## src/rtl/idex_skid_stage.sv

```systemverilog
// -----------------------------------------------------------------------------
// idex_skid_stage
//
// Decode-to-execute pipeline stage register with valid/ready handshaking on
// both sides and a one-entry skid buffer. Because of the skid buffer,
// in_ready is driven straight from a flop and never combinationally from
// out_ready.
//
// Supported operations:
//   - Flush: drops every held beat and the beat presented in the same cycle.
//     The output becomes a NOP bubble.
//   - Replay: rewrites the control fields (opcode and addresses) of the beat
//     currently held in the output register. The data fields are kept.
//
// Cycle priority: flush > replay > normal handshake.
//
// Optional build feature IDEX_SKID_STATS_EN (`define to enable):
//   Adds the saturating 16-bit counters bubble_cnt and replay_cnt.
//
// Parameters:
//   OPW        opcode width
//   RDAW       destination register address width
//   RSAW       source register address width
//   DW         data width
//   NOP_OPCODE opcode loaded on reset, on flush and for a bubble
//
// Ports:
//   clk, rst                   clock; asynchronous active-low reset
//   in_valid / in_ready        decode-side handshake (in_ready is registered)
//   in_*                       decoded beat fields
//   out_valid / out_ready      execute-side handshake
//   out_*                      registered stage contents
//   flush                      discard held and incoming beats
//   replay, replay_*           in-place rewrite of the output control fields
//   bubble_cnt, replay_cnt     statistics (only with IDEX_SKID_STATS_EN)
// -----------------------------------------------------------------------------
module idex_skid_stage #(
    parameter int              OPW        = 5,
    parameter int              RDAW       = 3,
    parameter int              RSAW       = 4,
    parameter int              DW         = 8,
    parameter logic [OPW-1:0]  NOP_OPCODE = 5'h1f
) (
    input  logic             clk,
    input  logic             rst,
    input  logic             in_valid,
    output logic             in_ready,
    input  logic [OPW-1:0]   in_opcode,
    input  logic [RDAW-1:0]  in_rd_addr,
    input  logic [RSAW-1:0]  in_r1_addr,
    input  logic [RSAW-1:0]  in_r2_addr,
    input  logic [DW-1:0]    in_rd_data,
    input  logic [DW-1:0]    in_r1_data,
    input  logic [DW-1:0]    in_r2_data,
    output logic             out_valid,
    input  logic             out_ready,
    output logic [OPW-1:0]   out_opcode,
    output logic [RDAW-1:0]  out_rd_addr,
    output logic [RSAW-1:0]  out_r1_addr,
    output logic [RSAW-1:0]  out_r2_addr,
    output logic [DW-1:0]    out_rd_data,
    output logic [DW-1:0]    out_r1_data,
    output logic [DW-1:0]    out_r2_data,
    input  logic             flush,
    input  logic             replay,
    input  logic [OPW-1:0]   replay_opcode,
    input  logic [RDAW-1:0]  replay_rd_addr,
    input  logic [RSAW-1:0]  replay_r1_addr,
    input  logic [RSAW-1:0]  replay_r2_addr
`ifdef IDEX_SKID_STATS_EN
    ,
    output logic [15:0]      bubble_cnt,
    output logic [15:0]      replay_cnt
`endif
);

    typedef struct packed {
        logic [OPW-1:0]  opcode;
        logic [RDAW-1:0] rd_addr;
        logic [RSAW-1:0] r1_addr;
        logic [RSAW-1:0] r2_addr;
        logic [DW-1:0]   rd_data;
        logic [DW-1:0]   r1_data;
        logic [DW-1:0]   r2_data;
    } beat_t;

    // The NOP beat used for reset, flush and bubbles.
    function automatic beat_t nop_beat();
        beat_t b;
        b        = '0;
        b.opcode = NOP_OPCODE;
        return b;
    endfunction

    beat_t o_q, o_d;      // output register
    beat_t s_q, s_d;      // skid register
    logic  ov_q, ov_d;
    logic  sv_q, sv_d;
    logic  in_ready_q, in_ready_d;

    logic  in_fire_s;
    logic  out_fire_s;
    logic  replay_acc_s;
    beat_t in_beat_s;

    // Firing conditions and packing of the incoming beat.
    always_comb begin
        in_fire_s    = in_valid & in_ready_q & ~flush;
        out_fire_s   = ov_q & out_ready & ~replay & ~flush;
        replay_acc_s = replay & ov_q & ~flush;
        in_beat_s.opcode  = in_opcode;
        in_beat_s.rd_addr = in_rd_addr;
        in_beat_s.r1_addr = in_r1_addr;
        in_beat_s.r2_addr = in_r2_addr;
        in_beat_s.rd_data = in_rd_data;
        in_beat_s.r1_data = in_r1_data;
        in_beat_s.r2_data = in_r2_data;
    end

    // Next-state logic for the output and skid registers.
    always_comb begin
        o_d  = o_q;
        s_d  = s_q;
        ov_d = ov_q;
        sv_d = sv_q;
        if (flush) begin
            o_d  = nop_beat();
            s_d  = nop_beat();
            ov_d = 1'b0;
            sv_d = 1'b0;
        end else if (replay_acc_s) begin
            // Control fields are rewritten in place. The data fields stay and
            // nothing is transferred out. A new beat can still park in S.
            o_d.opcode  = replay_opcode;
            o_d.rd_addr = replay_rd_addr;
            o_d.r1_addr = replay_r1_addr;
            o_d.r2_addr = replay_r2_addr;
            ov_d        = 1'b1;
            if (in_fire_s) begin
                s_d  = in_beat_s;
                sv_d = 1'b1;
            end else begin
                sv_d = sv_q;
            end
        end else if (!ov_q || out_fire_s) begin
            // O is free this cycle. The skid entry is older, so it goes first.
            if (sv_q) begin
                o_d  = s_q;
                ov_d = 1'b1;
                if (in_fire_s) begin
                    s_d  = in_beat_s;
                    sv_d = 1'b1;
                end else begin
                    sv_d = 1'b0;
                end
            end else if (in_fire_s) begin
                o_d  = in_beat_s;
                ov_d = 1'b1;
            end else begin
                o_d  = nop_beat();
                ov_d = 1'b0;
            end
        end else begin
            // O is stalled. A new beat parks in the skid register.
            if (in_fire_s) begin
                s_d  = in_beat_s;
                sv_d = 1'b1;
            end else begin
                sv_d = sv_q;
            end
        end
        in_ready_d = ~sv_d;
    end

    // Stage state registers.
    always_ff @(posedge clk or negedge rst) begin
        if (!rst) begin
            o_q        <= nop_beat();
            s_q        <= nop_beat();
            ov_q       <= 1'b0;
            sv_q       <= 1'b0;
            in_ready_q <= 1'b1;
        end else begin
            o_q        <= o_d;
            s_q        <= s_d;
            ov_q       <= ov_d;
            sv_q       <= sv_d;
            in_ready_q <= in_ready_d;
        end
    end

    assign in_ready    = in_ready_q;
    assign out_valid   = ov_q;
    assign out_opcode  = o_q.opcode;
    assign out_rd_addr = o_q.rd_addr;
    assign out_r1_addr = o_q.r1_addr;
    assign out_r2_addr = o_q.r2_addr;
    assign out_rd_data = o_q.rd_data;
    assign out_r1_data = o_q.r1_data;
    assign out_r2_data = o_q.r2_data;

`ifdef IDEX_SKID_STATS_EN
    function automatic logic [15:0] sat_inc(input logic [15:0] v);
        return (v == 16'hffff) ? v : (v + 16'd1);
    endfunction

    logic [15:0] bubble_cnt_q, bubble_cnt_d;
    logic [15:0] replay_cnt_q, replay_cnt_d;

    // Saturating statistics counters. Flush does not clear them.
    always_comb begin
        if (!ov_q) begin
            bubble_cnt_d = sat_inc(bubble_cnt_q);
        end else begin
            bubble_cnt_d = bubble_cnt_q;
        end
        if (replay_acc_s) begin
            replay_cnt_d = sat_inc(replay_cnt_q);
        end else begin
            replay_cnt_d = replay_cnt_q;
        end
    end

    // Statistics counter registers.
    always_ff @(posedge clk or negedge rst) begin
        if (!rst) begin
            bubble_cnt_q <= 16'd0;
            replay_cnt_q <= 16'd0;
        end else begin
            bubble_cnt_q <= bubble_cnt_d;
            replay_cnt_q <= replay_cnt_d;
        end
    end

    assign bubble_cnt = bubble_cnt_q;
    assign replay_cnt = replay_cnt_q;
`endif

endmodule

```

## config.mk

```make
export PLATFORM = asap7
export DESIGN_NAME = idex_skid_stage
export DESIGN_NICKNAME = d
export VERILOG_FILES = /design/src/rtl/idex_skid_stage.sv
export SDC_FILE = /design/constraint.sdc
export NUM_CORES = 1
export LEC_CHECK = 0
export ABC_AREA = 1
export BUFFER_PORTS_ARGS = -buffer_cell BUFx2_ASAP7_75t_R
export CORE_UTILIZATION = 35
export CORNER = BC
export CTS_CLUSTER_SIZE = 20
export DETAILED_ROUTE_END_ITERATION = 7
export GPL_ROUTABILITY_DRIVEN = 0
export PLACE_DENSITY = 0.56
export SLEW_MARGIN = 20
export SYNTH_ARGS = -nofsm -noshare
export SYNTH_HDL_FRONTEND = slang
export SYNTH_SLANG_ARGS = --single-unit
```

## constraint.sdc

```tcl
# times in ps, capacitances in fF
create_clock -name clk -period 270 [get_ports clk]
set_input_delay 54 -clock clk [delete_from_list [all_inputs] [get_ports clk]]
set_output_delay 54 -clock clk [all_outputs]
set_load 10 [all_outputs]
```

* Yosys cells after proc, flatten, opt, wreduce, memory -nomap -nowiden
Index checks and enable logic that the tools add are counted.
** Word-level totals
- Register bits after elaboration :: 83
- Input bits :: 62
- Output and inout bits :: 42
** Cells by class
- Equality and inequality tests :: 2
- Muxes and demuxes :: 21
- Bitwise logic cells :: 10
- Reduce and logical (&&, ||, !) cells :: 5
** Operators by type and width (number)
- two-way mux 40 bit :: 9
- two-way mux 24 bit :: 1
- two-way mux 16 bit :: 1
- two-way mux 1 bit :: 10
- bitwise AND 1 bit :: 7
- != test 4 bit (second input constant) :: 1
- inverter 1 bit :: 3
- nonzero test 3 bit :: 1
- != test 2 bit (second input constant) :: 1
- AND reduction 2 bit :: 1
- nonzero test 2 bit :: 1
- logical NOT 1 bit :: 1
- logical OR 1 bit :: 1

* Logic depth before layout (Yosys ltp)
Gate-level depths: netlist of the first run.
- Depth in word-level cells :: 8
- Depth in mapped cells :: 8

* Least setup slack after synthesis of the first run
No wires, ideal clock.
- Path type :: register -> register
- Start point :: reg ov_q, in the netlist out_valid
- End point :: reg o_q (netlist bit out_r1_data[0])
- Stages on the path, launching flop included :: 7
- Slack :: 64.2 ps
- Arrival :: 190.1 ps
- Setup time :: 15.7 ps
- Data required time :: 254.3 ps
- Period minus slack after synthesis :: 205.8 ps
- Cells stage by stage :: DFFASRHQNx1 -> INVx1 -> OAI21x1 -> NOR2x1 -> INVx1 -> BUFx3 -> OAI22x1
** Between the ends
- Word-level cells in the longest chain between the ends :: 6
- Elaborated cells between the ends (all ways) :: 10
** Ends and longest elaborated chain
- start: declaration :: RTL line 97 : logic ov_q, ov_d;
- start signal: assignment :: RTL line 186 : ov_q <= ov_d;
- bitwise AND 1 bit (3 in a row) :: RTL line 109 : out_fire_s = ov_q & out_ready & ~replay & ~flush;
- logical OR 1 bit :: RTL line 145 : end else if (!ov_q || out_fire_s) begin
- nonzero test 2 bit (no source line)
- AND reduction 2 bit (no source line) (*)
- end signal: assignment :: RTL line 178 : o_q <= nop_beat();
- end: declaration :: RTL line 95 : beat_t o_q, o_d;
Every way passes the cells marked *; elsewhere a longest branch is shown, timed or not.
A chain may end at the register's enable or synchronous reset.

* Worst setup path in the final report of the first run
- Start point :: reg sv_q
- End point :: reg s_q[0] (netlist bit)
** Between the ends
- Word-level cells in the longest chain between the ends :: 1
** Ends and longest elaborated chain
- start: declaration :: RTL line 98 : logic sv_q, sv_d;
- start signal: assignment :: RTL line 187 : sv_q <= sv_d;
- != test 4 bit (no source line)
- end signal: assignment :: RTL line 179 : s_q <= nop_beat();
- end: declaration :: RTL line 96 : beat_t s_q, s_d;
No other way between the ends.

==> run summary, run 1 <==
CP required: 304 ps
top cells by area, synth: DFFASRHQNx1 44%, OAI21x1 9.7%, NAND2x1 8.8%, AOI22x1 6.0%, INVx1 5.6%
first-pass GRT wire length: 2.53 mm
RR Startpoint: sv_q
final period utilization: 0.771
final hold vios: 0
Synth top area share: 0.444
fmax: 4.81 GHz
Clock Path Buffers: 2
post-layout net count: 756
Syn Std Cell Area: 70.9 um2
MaxCap Viol Count: 0
die span in y: 16.2 um
Final setup viols: 0
Post-Synthesis Cells: 514
postcts setup bufs: 0
Max Slew Vio Count: 0
Worst setup SP type: flop
vias in the first global route: 4,901
GRT Util Overall: 0.0748
M2 wire length: 627 um
Worst Hold Launch: in_opcode[2]
die width: 16.2 um
core area: 199 um2
CTS tree: done
sequential fraction of the synthesis area: 0.444
min cycle time layout: 208 ps
Clock Sinks: 83
vias per cell: 6.26
CTS resizes: 0
unrepaired setup endpoints after global routing: no
worst-skew pair later-pin latency: 48 ps
Synth Register Bits: 83
Iteration-0 DRC Markers: 95
IO Pins: 104
Max Used Layer: M5
Slew headroom: 0.639
Detailed Place HPWL: 1.13 mm
I/O Buffers: 103
GR Overflow Total: 0
H-tree depth: 3
origin of the worst setup path: sv_q
CTS root buf: BUFx4
Syn. warnings: 1
status: complete, no violations
Die ar.: 264 um2
Routed Antenna Nets: 0
WS Path Type: flop to flop
WL final: 1.56 mm
distinct cell type count after synthesis: 19
share of layout cells above drive strength 1: 0.240
Overall Power: 0.964 mW
setup TNS: 0 ps
ANT cells: 0
Peak VDD IR: 0.00287 V
Detail Route M4 WL: 105 um
cell row count: 52
clk slew on worst S/H paths: 19 ps
Mean Syn Cell Area: 0.138 um2
initial core utilization: 0.356
M3 routed WL: 750 um
crit path DAT: 242 ps
largest net degree at the start of global routing: 43
drt first pass iters: 4
HP Class: input port to flop
CP Capture Type: flop
leading area contributor after synthesis: DFFASRHQNx1
Area Growth Syn to Fin: 20.9%
detailed-route DRC error count: 0
Fin Clk Skew: 2.58 ps
WL per Instance: 1.94 um
hold_buf cts: 0
critical path peak fanout: 21
Leak: 40.1 nW
actual slew at the worst max-slew pin: 115 ps
cts bufs inserted: 9
Power per Cell Area: 11,200 nW/um2
routed vias: 5,030
-- kinds of logic (layout without fill, tap and decap cells) --
group                  Yosys count  after routing  share of synthesized area
DFF                             83             83                      0.444
AOI/OAI and AO/OA              149            149                      0.259
other                            1             83                   0.000617
and+or+nand+nor                153            153                      0.197
buffers and inverters          128            231                     0.0999
-- synthesized netlist by cell type --
cell,count
AO21x1,20
BUFx6f,4
NAND3x1,5
TIEHIx1,1
INVx2,1
AND2x2,25
NAND2x2,1
OAI21x1,59
NAND2x1,71
AOI21x1,17
AOI22x1,29
BUFx4f,1
BUFx2,28
INVx1,90
NOR2x1,39
OAI22x1,24
OR4x1,12
BUFx3,4
DFFASRHQNx1,83
-- registers in the layout, indices dropped and copies added (netlist names) --
| register | count |
|---|---|
| s_q | 40 |
| out_opcode | 5 |
| out_r1_data | 8 |
| sv_q | 1 |
| out_rd_data | 8 |
| out_valid | 1 |
| out_r2_data | 8 |
| in_ready | 1 |
| out_r2_addr | 4 |
| out_rd_addr | 3 |
| out_r1_addr | 4 |
-- worst max-delay path, stage by stage, from the launching register on --
cell         delay, ps
DFFASRHQNx1         47
INVx2               31
OAI21x1             28
NAND2x2             31
BUFx6f              31
OAI21x1             14
-- worst paths after layout --
kind,depth (start not counted),end,slack (ps)
min in group asynchronous,1,out_r2_data[2],21
max in group asynchronous,2,s_q[17],168
min,3,s_q[37],18
min reg2reg,1,s_q[1],38
max,5,s_q[0],62
max reg2reg,5,s_q[0],62
-- per-stage QoR --
stage	util	setup slack (ps)	instance area, um2	hold WS (ps)	cells
5_1_grt	0.430	56.2	85.7	15.8	803
3_3_place_gp	0.421	54.5	83.9	37.8	787
6_report	0.430	61.9	85.7	18.3	803
4_1_cts	0.430	64.6	85.7	16.5	803
3_5_place_dp	0.421	52.2	83.9	38.0	787
2_1_floorplan	-	64.2	74.5	28.2	596
-- report_power, final --
group | switching (mW) | leakage [nW] | internal [mW]
Combinational | 0.209 | 29.9 | 0.0877
Sequential | 0.0201 | 8.76 | 0.332
Clock | 0.166 | 1.42 | 0.148
-- cell type report --
| cell class | instances | area [um2] |
|---|---|---|
| clock inverter | 3 | 0.233 |
| tap | 104 | 3.03 |
| sequential | 83 | 31.5 |
| tie | 83 | 3.63 |
| inverter | 91 | 4.01 |
| multi-input combinational | 302 | 32.3 |
| timing repair buffer | 124 | 9.46 |
| clock buffer | 13 | 1.57 |
| fill | 1078 | 114 |
-- per-layer routing --
| metal | global-route usage | vias to the layer above |
|---|---|---|
| M6 | 0 | 0 |
| M5 | 0.0254 | 0 |
| M2 | 0.174 | 2765 |
| M1 | - | 1924 |
| M7 | 0 | - |
| M4 | 0.0188 | 80 |
| M3 | 0.147 | 261 |
-- placed cells by master, fill, tap and decap left out --
master       count
BUFx12           1
NAND2x2          1
NAND2x1         71
BUFx4            9
BUFx6f           2
NOR2x1          39
INVx4            1
OR4x1           12
DFFASRHQNx1     83
TIEHIx1         83
OAI22x1         24
AND2x2          25
OAI21x1         59
NAND3x1          5
BUFx8            2
INVx3            2
BUFx3           19
AO21x1          20
INVx2            2
AOI21x1         17
BUFx2          104
INVx1           89
AOI22x1         29
No activity file was read; power rests on OpenSTA's default activity.
==> run 2, diff against run 1 <==
Clock period 270 ps to 205 ps, I/O delays scaled along.
==> run 2 against run 1 <==
Clock-buffer cell count stayed put. Utilization rose by 0.52 points. Global-route usage is 0.065 points lower. Critical path depth increased by 2. Sequential power up 32%. Power up 29%. Via count up 2.5%. Clock skew rose by 0.15 ps. First-iteration DRC count fell by 25%. Non-clock buffer count increased by 10. Clock power is 20% higher. Critical path type unchanged. Critical endpoint is now out_opcode[3]. Largest power group unchanged.
==> run summary, run 2 (synthesized netlist as in run 1, its figures left out) <==
largest net degree at the start of global routing: 44 (was 43)
vias in the first global route: 4,973 (was 4,901)
Routed Antenna Nets: 0 (unchanged)
first-pass GRT wire length: 2.50 mm (was 2.53 mm)
cell row count: 52 (unchanged)
worst-skew pair later-pin latency: 47 ps (was 48 ps)
fmax: 5.25 GHz (was 4.81 GHz)
M2 wire length: 607 um (was 627 um)
Detailed Place HPWL: 1.15 mm (was 1.13 mm)
die width: 16.2 um (unchanged)
Worst Hold Launch: in_opcode[4] (was in_opcode[2])
M3 usage: 0.152 (was 0.147)
CTS root buf: BUFx4 (unchanged)
Detail Route M4 WL: 108 um (was 105 um)
min cycle time layout: 190 ps (was 208 ps)
critical path peak fanout: 29 (was 21)
Worst setup SP type: flop (unchanged)
Slew headroom: 0.738 (was 0.639)
commonest non-fill, non-tap cell in the layout: BUFx2 (unchanged)
max reg flops: 40 (unchanged)
I/O Buffers: 103 (unchanged)
Crit-path slowest cell: DFFASRHQNx1 (unchanged)
drt first pass iters: 4 (unchanged)
cts bufs inserted: 9 (unchanged)
WS Path Type: flop to flop (unchanged)
Power per Cell Area: 14,400 nW/um2 (was 11,200 nW/um2)
GR peak layer: M2 (unchanged)
crit path DAT: 225 ps (was 242 ps)
Leak: 41.2 nW (was 40.1 nW)
RR Startpoint: in_ready (was sv_q)
H-tree depth: 3 (unchanged)
Clock Path Buffers: 2 (unchanged)
Peak VDD IR: 0.00363 V (was 0.00287 V)
CP Capture Type: flop (unchanged)
grt M2 use: 0.164 (was 0.174)
CTS tree: done (unchanged)
MaxCap Viol Count: 0 (unchanged)
share of layout cells above drive strength 1: 0.252 (was 0.240)
Clock Sinks: 83 (unchanged)
WL per Instance: 1.92 um (was 1.94 um)
Iteration-0 DRC Markers: 71 (was 95)
CP required: 239 ps (was 304 ps)
GR Overflow Total: 0 (unchanged)
Die ar.: 264 um2 (unchanged)
setup TNS: 0 ps (unchanged)
status: complete, no violations (unchanged)
FF-to-FF setup slack: 15 ps (was 62 ps)
final period utilization: 0.929 (was 0.771)
hold_ws: 5.45 ps (was 18.3 ps)
detailed-route DRC error count: 0 (unchanged)
Fin Clk Skew: 2.73 ps (was 2.58 ps)
core area: 199 um2 (unchanged)
post-layout net count: 766 (was 756)
vias per cell: 6.34 (was 6.26)
Worst Setup EP: out_opcode[3] (was s_q[0])
final hold vios: 0 (unchanged)
IO Pins: 104 (unchanged)
M3 routed WL: 765 um (was 750 um)
Final setup viols: 0 (unchanged)
Area Growth Syn to Fin: 22.3% (was 20.9%)
routed vias: 5,154 (was 5,030)
die span in y: 16.2 um (unchanged)
Top reg by flops: s_q (unchanged)
worst flop-to-flop path endpoint: out_opcode[3] (was s_q[0])
clk slew on worst S/H paths: 19 ps (about the same)
Max Slew Vio Count: 0 (unchanged)
ANT cells: 0 (unchanged)
actual slew at the worst max-slew pin: 83.8 ps (was 115 ps)
number of fill cells: 1,100 (was 1,078)
GRT Util Overall: 0.0742 (was 0.0748)
crit-path cells: INVx1 > NAND2x1 > NOR2x1 > BUFx6f > NAND2x1 > AOI21x1 > AOI21x1 (was INVx2 > OAI21x1 > NAND2x2 > BUFx6f > OAI21x1)
HP Class: input port to flop (unchanged)
WL final: 1.56 mm (about the same)
most frequent cells in the layout: 107 x BUFx2, 88 x INVx1, 83 x DFFASRHQNx1, 83 x TIEHIx1, 71 x NAND2x1 (was 104 x BUFx2, 89 x INVx1, 83 x DFFASRHQNx1, 83 x TIEHIx1, 71 x NAND2x1)
Worst path max stage delay: 46 ps (was 47 ps)
unrepaired setup endpoints after global routing: no (unchanged)
r2r worst-path depth: 7 (was 5)
routing usage on M4: 0.0191 (was 0.0188)
origin of the worst setup path: in_ready (was sv_q)
initial core utilization: 0.356 (unchanged)
[run 2: cell type report]
type	count	area (um2)	share of cell area
Clock buffer	13	1.37	0.0158
Multi-Input combinational cell	302	32.3	0.373
Clock inverter	3	0.248	0.00286
Tie cell	83	3.63	0.0418
Sequential cell	83	31.5	0.363
Timing Repair Buffer	134	10.7	0.123
Inverter	91	4.02	0.0464
Tap cell	104	3.03	0.0350
[run 2: what timing repair did]
item,4_1_cts,5_1_grt
resized for setup,0,0
hold buffers,1,0
setup buffers,1,0
endpoints found under the setup margin,1,0
hold endpoints to repair,1,0
[run 2: through the flow]
step                 util  cells  worst slack (ps)  total power [mW]  cell area, um2
global route        0.435    813              16.3              1.29            86.8
CTS                 0.435    813              20.9              1.26            86.8
floorplan               -    596              5.94             0.783            74.5
global placement    0.426    795              20.6             0.878            85.0
finish              0.435    813              14.6              1.25            86.8
detailed placement  0.426    795              19.4             0.880            85.0
[run 2: worst min path at each step]
stage	slack, ps	depth (start not counted)	endpoint
CTS	3	3	s_q[39]
global placement	38	1	s_q[20]
finish	5	3	s_q[39]
floorplan	15	0	in_ready
global route	0.8	3	s_q[39]
detailed placement	38	1	s_q[1]
[run 2: report_power, final]
part	switching (mW)	total [mW]	internal [mW]
clock network	0.213	0.378	0.165
logic	0.278	0.404	0.125
registers	0.0269	0.464	0.437
total	0.518	1.25	0.728
[run 2: metal layers]
| metal | vias up | part of all wire |
|---|---|---|
| M4 | 80 | 0.069 |
| M1 | 1944 | - |
| M3 | 252 | 0.49 |
| M6 | 0 | 0 |
| M5 | 0 | 0.052 |
| M7 | - | 0 |
| M2 | 2878 | 0.39 |
[run 2: critical path: cells and delay by family, from the launching register on]
family / cells / cell delay (ps)
and+or+nand+nor: 3 / 54
DFF: 1 / 46
AOI/OAI and AO/OA: 2 / 22
buffers and inverters: 2 / 38
==> run 3, diff against run 2 <==
Settings changed: CELL_PAD_IN_SITES_DETAIL_PLACEMENT set to 0, CELL_PAD_IN_SITES_GLOBAL_PLACEMENT set to 1, PLACE_DENSITY 0.56 to 0.67.
==> run 3 against run 2 <==
Sequential share of layout area up 0.11 points. Die area unchanged. Utilization down 0.13 points. Setup slack better by 1.8 ps. First-iteration DRC count up 20%. Power down 1.5%. Highest routed layer unchanged. Via count down 0.45%. Largest cell class unchanged. Critical path depth down 5. Non-clock buffer count down 2.
==> run summary, run 3 (synthesized netlist as in run 1, its figures left out) <==
Overall Power: 1.23 mW (was 1.25 mW)
hold_ws: 3.36 ps (was 5.45 ps)
Worst path max stage delay: 56 ps (was 46 ps)
CTS resizes: 0 (unchanged)
DP Worst Slack: 25.3 ps (was 19.4 ps)
die span in y: 16.2 um (unchanged)
worst-skew pair later-pin latency: 48 ps (was 47 ps)
routed vias: 5,131 (was 5,154)
actual slew at the worst max-slew pin: 113 ps (was 83.8 ps)
most frequent cells in the layout: 105 x BUFx2, 88 x INVx1, 83 x DFFASRHQNx1, 83 x TIEHIx1, 71 x NAND2x1 (was 107 x BUFx2, 88 x INVx1, 83 x DFFASRHQNx1, 83 x TIEHIx1, 71 x NAND2x1)
crit path DAT: 148 ps (was 225 ps)
origin of the worst setup path: out_valid (was in_ready)
FF-to-FF setup slack: 26 ps (was 15 ps)
vias in the first global route: 5,097 (was 4,973)
M3 usage: 0.146 (was 0.152)
grt M2 use: 0.182 (was 0.164)
hold_buf cts: 0 (was 1)
routing usage on M4: 0.0260 (was 0.0191)
RR Startpoint: out_valid (was in_ready)
vias per cell: 6.33 (was 6.34)
H-tree depth: 3 (unchanged)
Clock Sinks: 83 (unchanged)
initial core utilization: 0.356 (unchanged)
CTS tree: done (unchanged)
Max Slew Vio Count: 0 (unchanged)
crit-path cells: INVx2 > BUFx2 (was INVx1 > NAND2x1 > NOR2x1 > BUFx6f > NAND2x1 > AOI21x1 > AOI21x1)
Routed Antenna Nets: 0 (unchanged)
Die ar.: 264 um2 (unchanged)
Clock Path Buffers: 2 (unchanged)
GRT Util Overall: 0.0775 (was 0.0742)
clk slew on worst S/H paths: 21 ps (was 19 ps)
MaxCap Viol Count: 0 (unchanged)
largest net degree at the start of global routing: 59 (was 44)
cts bufs inserted: 9 (unchanged)
CP Capture Type: output port (was flop)
Fin Clk Skew: 3.03 ps (was 2.73 ps)
Slew headroom: 0.646 (was 0.738)
core area: 199 um2 (unchanged)
Worst Hold Launch: in_opcode[3] (was in_opcode[4])
Leak: 41.0 nW (was 41.2 nW)
Worst setup SP type: flop (unchanged)
critical path peak fanout: 4 (was 29)
min cycle time layout: 189 ps (was 190 ps)
WS Path Type: flop to output port (was flop to flop)
GR peak layer: M2 (unchanged)
placed cell area: 85.0 um2 (unchanged)
Final setup viols: 0 (unchanged)
WL final: 1.62 mm (was 1.56 mm)
share of layout cells above drive strength 1: 0.250 (was 0.252)
fmax: 5.30 GHz (was 5.25 GHz)
number of fill cells: 1,066 (was 1,100)
GR Overflow Total: 0 (unchanged)
HP Class: input port to flop (unchanged)
first-pass GRT wire length: 2.62 mm (was 2.50 mm)
Power per Cell Area: 14,200 nW/um2 (was 14,400 nW/um2)
final core utilization: 0.434 (was 0.435)
Peak VDD IR: 0.00414 V (was 0.00363 V)
placed cells: 795 (unchanged)
I/O Buffers: 103 (unchanged)
final instance area: 86.5 um2 (was 86.8 um2)
Setup WS post-layout: 16.4 ps (was 14.6 ps)
commonest non-fill, non-tap cell in the layout: BUFx2 (unchanged)
Area Growth Syn to Fin: 22.0% (was 22.3%)
die width: 16.2 um (unchanged)
Crit-path slowest cell: DFFASRHQNx1 (unchanged)
unrepaired setup endpoints after global routing: no (unchanged)
drt first pass iters: 3 (was 4)
ANT cells: 0 (unchanged)
final period utilization: 0.920 (was 0.929)
detailed-route DRC error count: 0 (unchanged)
postcts setup bufs: 0 (was 1)
Finished Layout Cells: 811 (was 813)
Iteration-0 DRC Markers: 85 (was 71)
WL per Instance: 2.00 um (was 1.92 um)
IO Pins: 104 (unchanged)
status: complete, no violations (unchanged)
setup TNS: 0 ps (unchanged)
max reg flops: 40 (unchanged)
CP Buf/Inv Count: 2 (unchanged)
final hold vios: 0 (unchanged)
post-layout net count: 764 (was 766)
Top delay family on crit path: flip-flops (was simple AND/OR/NAND/NOR gates)
CP required: 164 ps (was 239 ps)
Top reg by flops: s_q (unchanged)
CTS root buf: BUFx4 (unchanged)
Detailed Place HPWL: 1.21 mm (was 1.15 mm)
cell row count: 52 (unchanged)
[run 3: cell type report]
type,instances,area (um2),area share
clock buffer,11,1.06,0.0123
sequential,83,31.5,0.364
clock inverter,5,0.452,0.00523
timing repair buffer,132,10.5,0.122
tap,104,3.03,0.0351
tie,83,3.63,0.0420
inverter,91,4.02,0.0465
multi-input combinational,302,32.3,0.374
[run 3: final timing paths]
kind / end / cells past startpoint
setup reg to reg: out_opcode[0] / 6
max in group asynchronous: out_rd_data[6] / 2
min in group asynchronous: out_r2_data[3] / 1
setup / recovery: out_valid / 2
hold reg to reg: s_q[0] / 1
hold / removal: s_q[38] / 3
[run 3: report_power, final]
part	total (mW)	internal, mW	switching (mW)
Sequential	0.465	0.437	0.0278
Clock	0.360	0.135	0.226
Combinational	0.402	0.124	0.278
Total	1.23	0.695	0.532
[run 3: metal layers]
layer | vias up | wire length [um]
M7 | - | 0
M6 | 0 | 0
M5 | 0 | 64
M4 | 68 | 137
M3 | 262 | 750
M2 | 2861 | 666
M1 | 1940 | -
[run 3: worst min-delay path, cell delays in order]
cell     delay (ps)
BUFx2            12
AOI21x1           7
NAND2x1           6
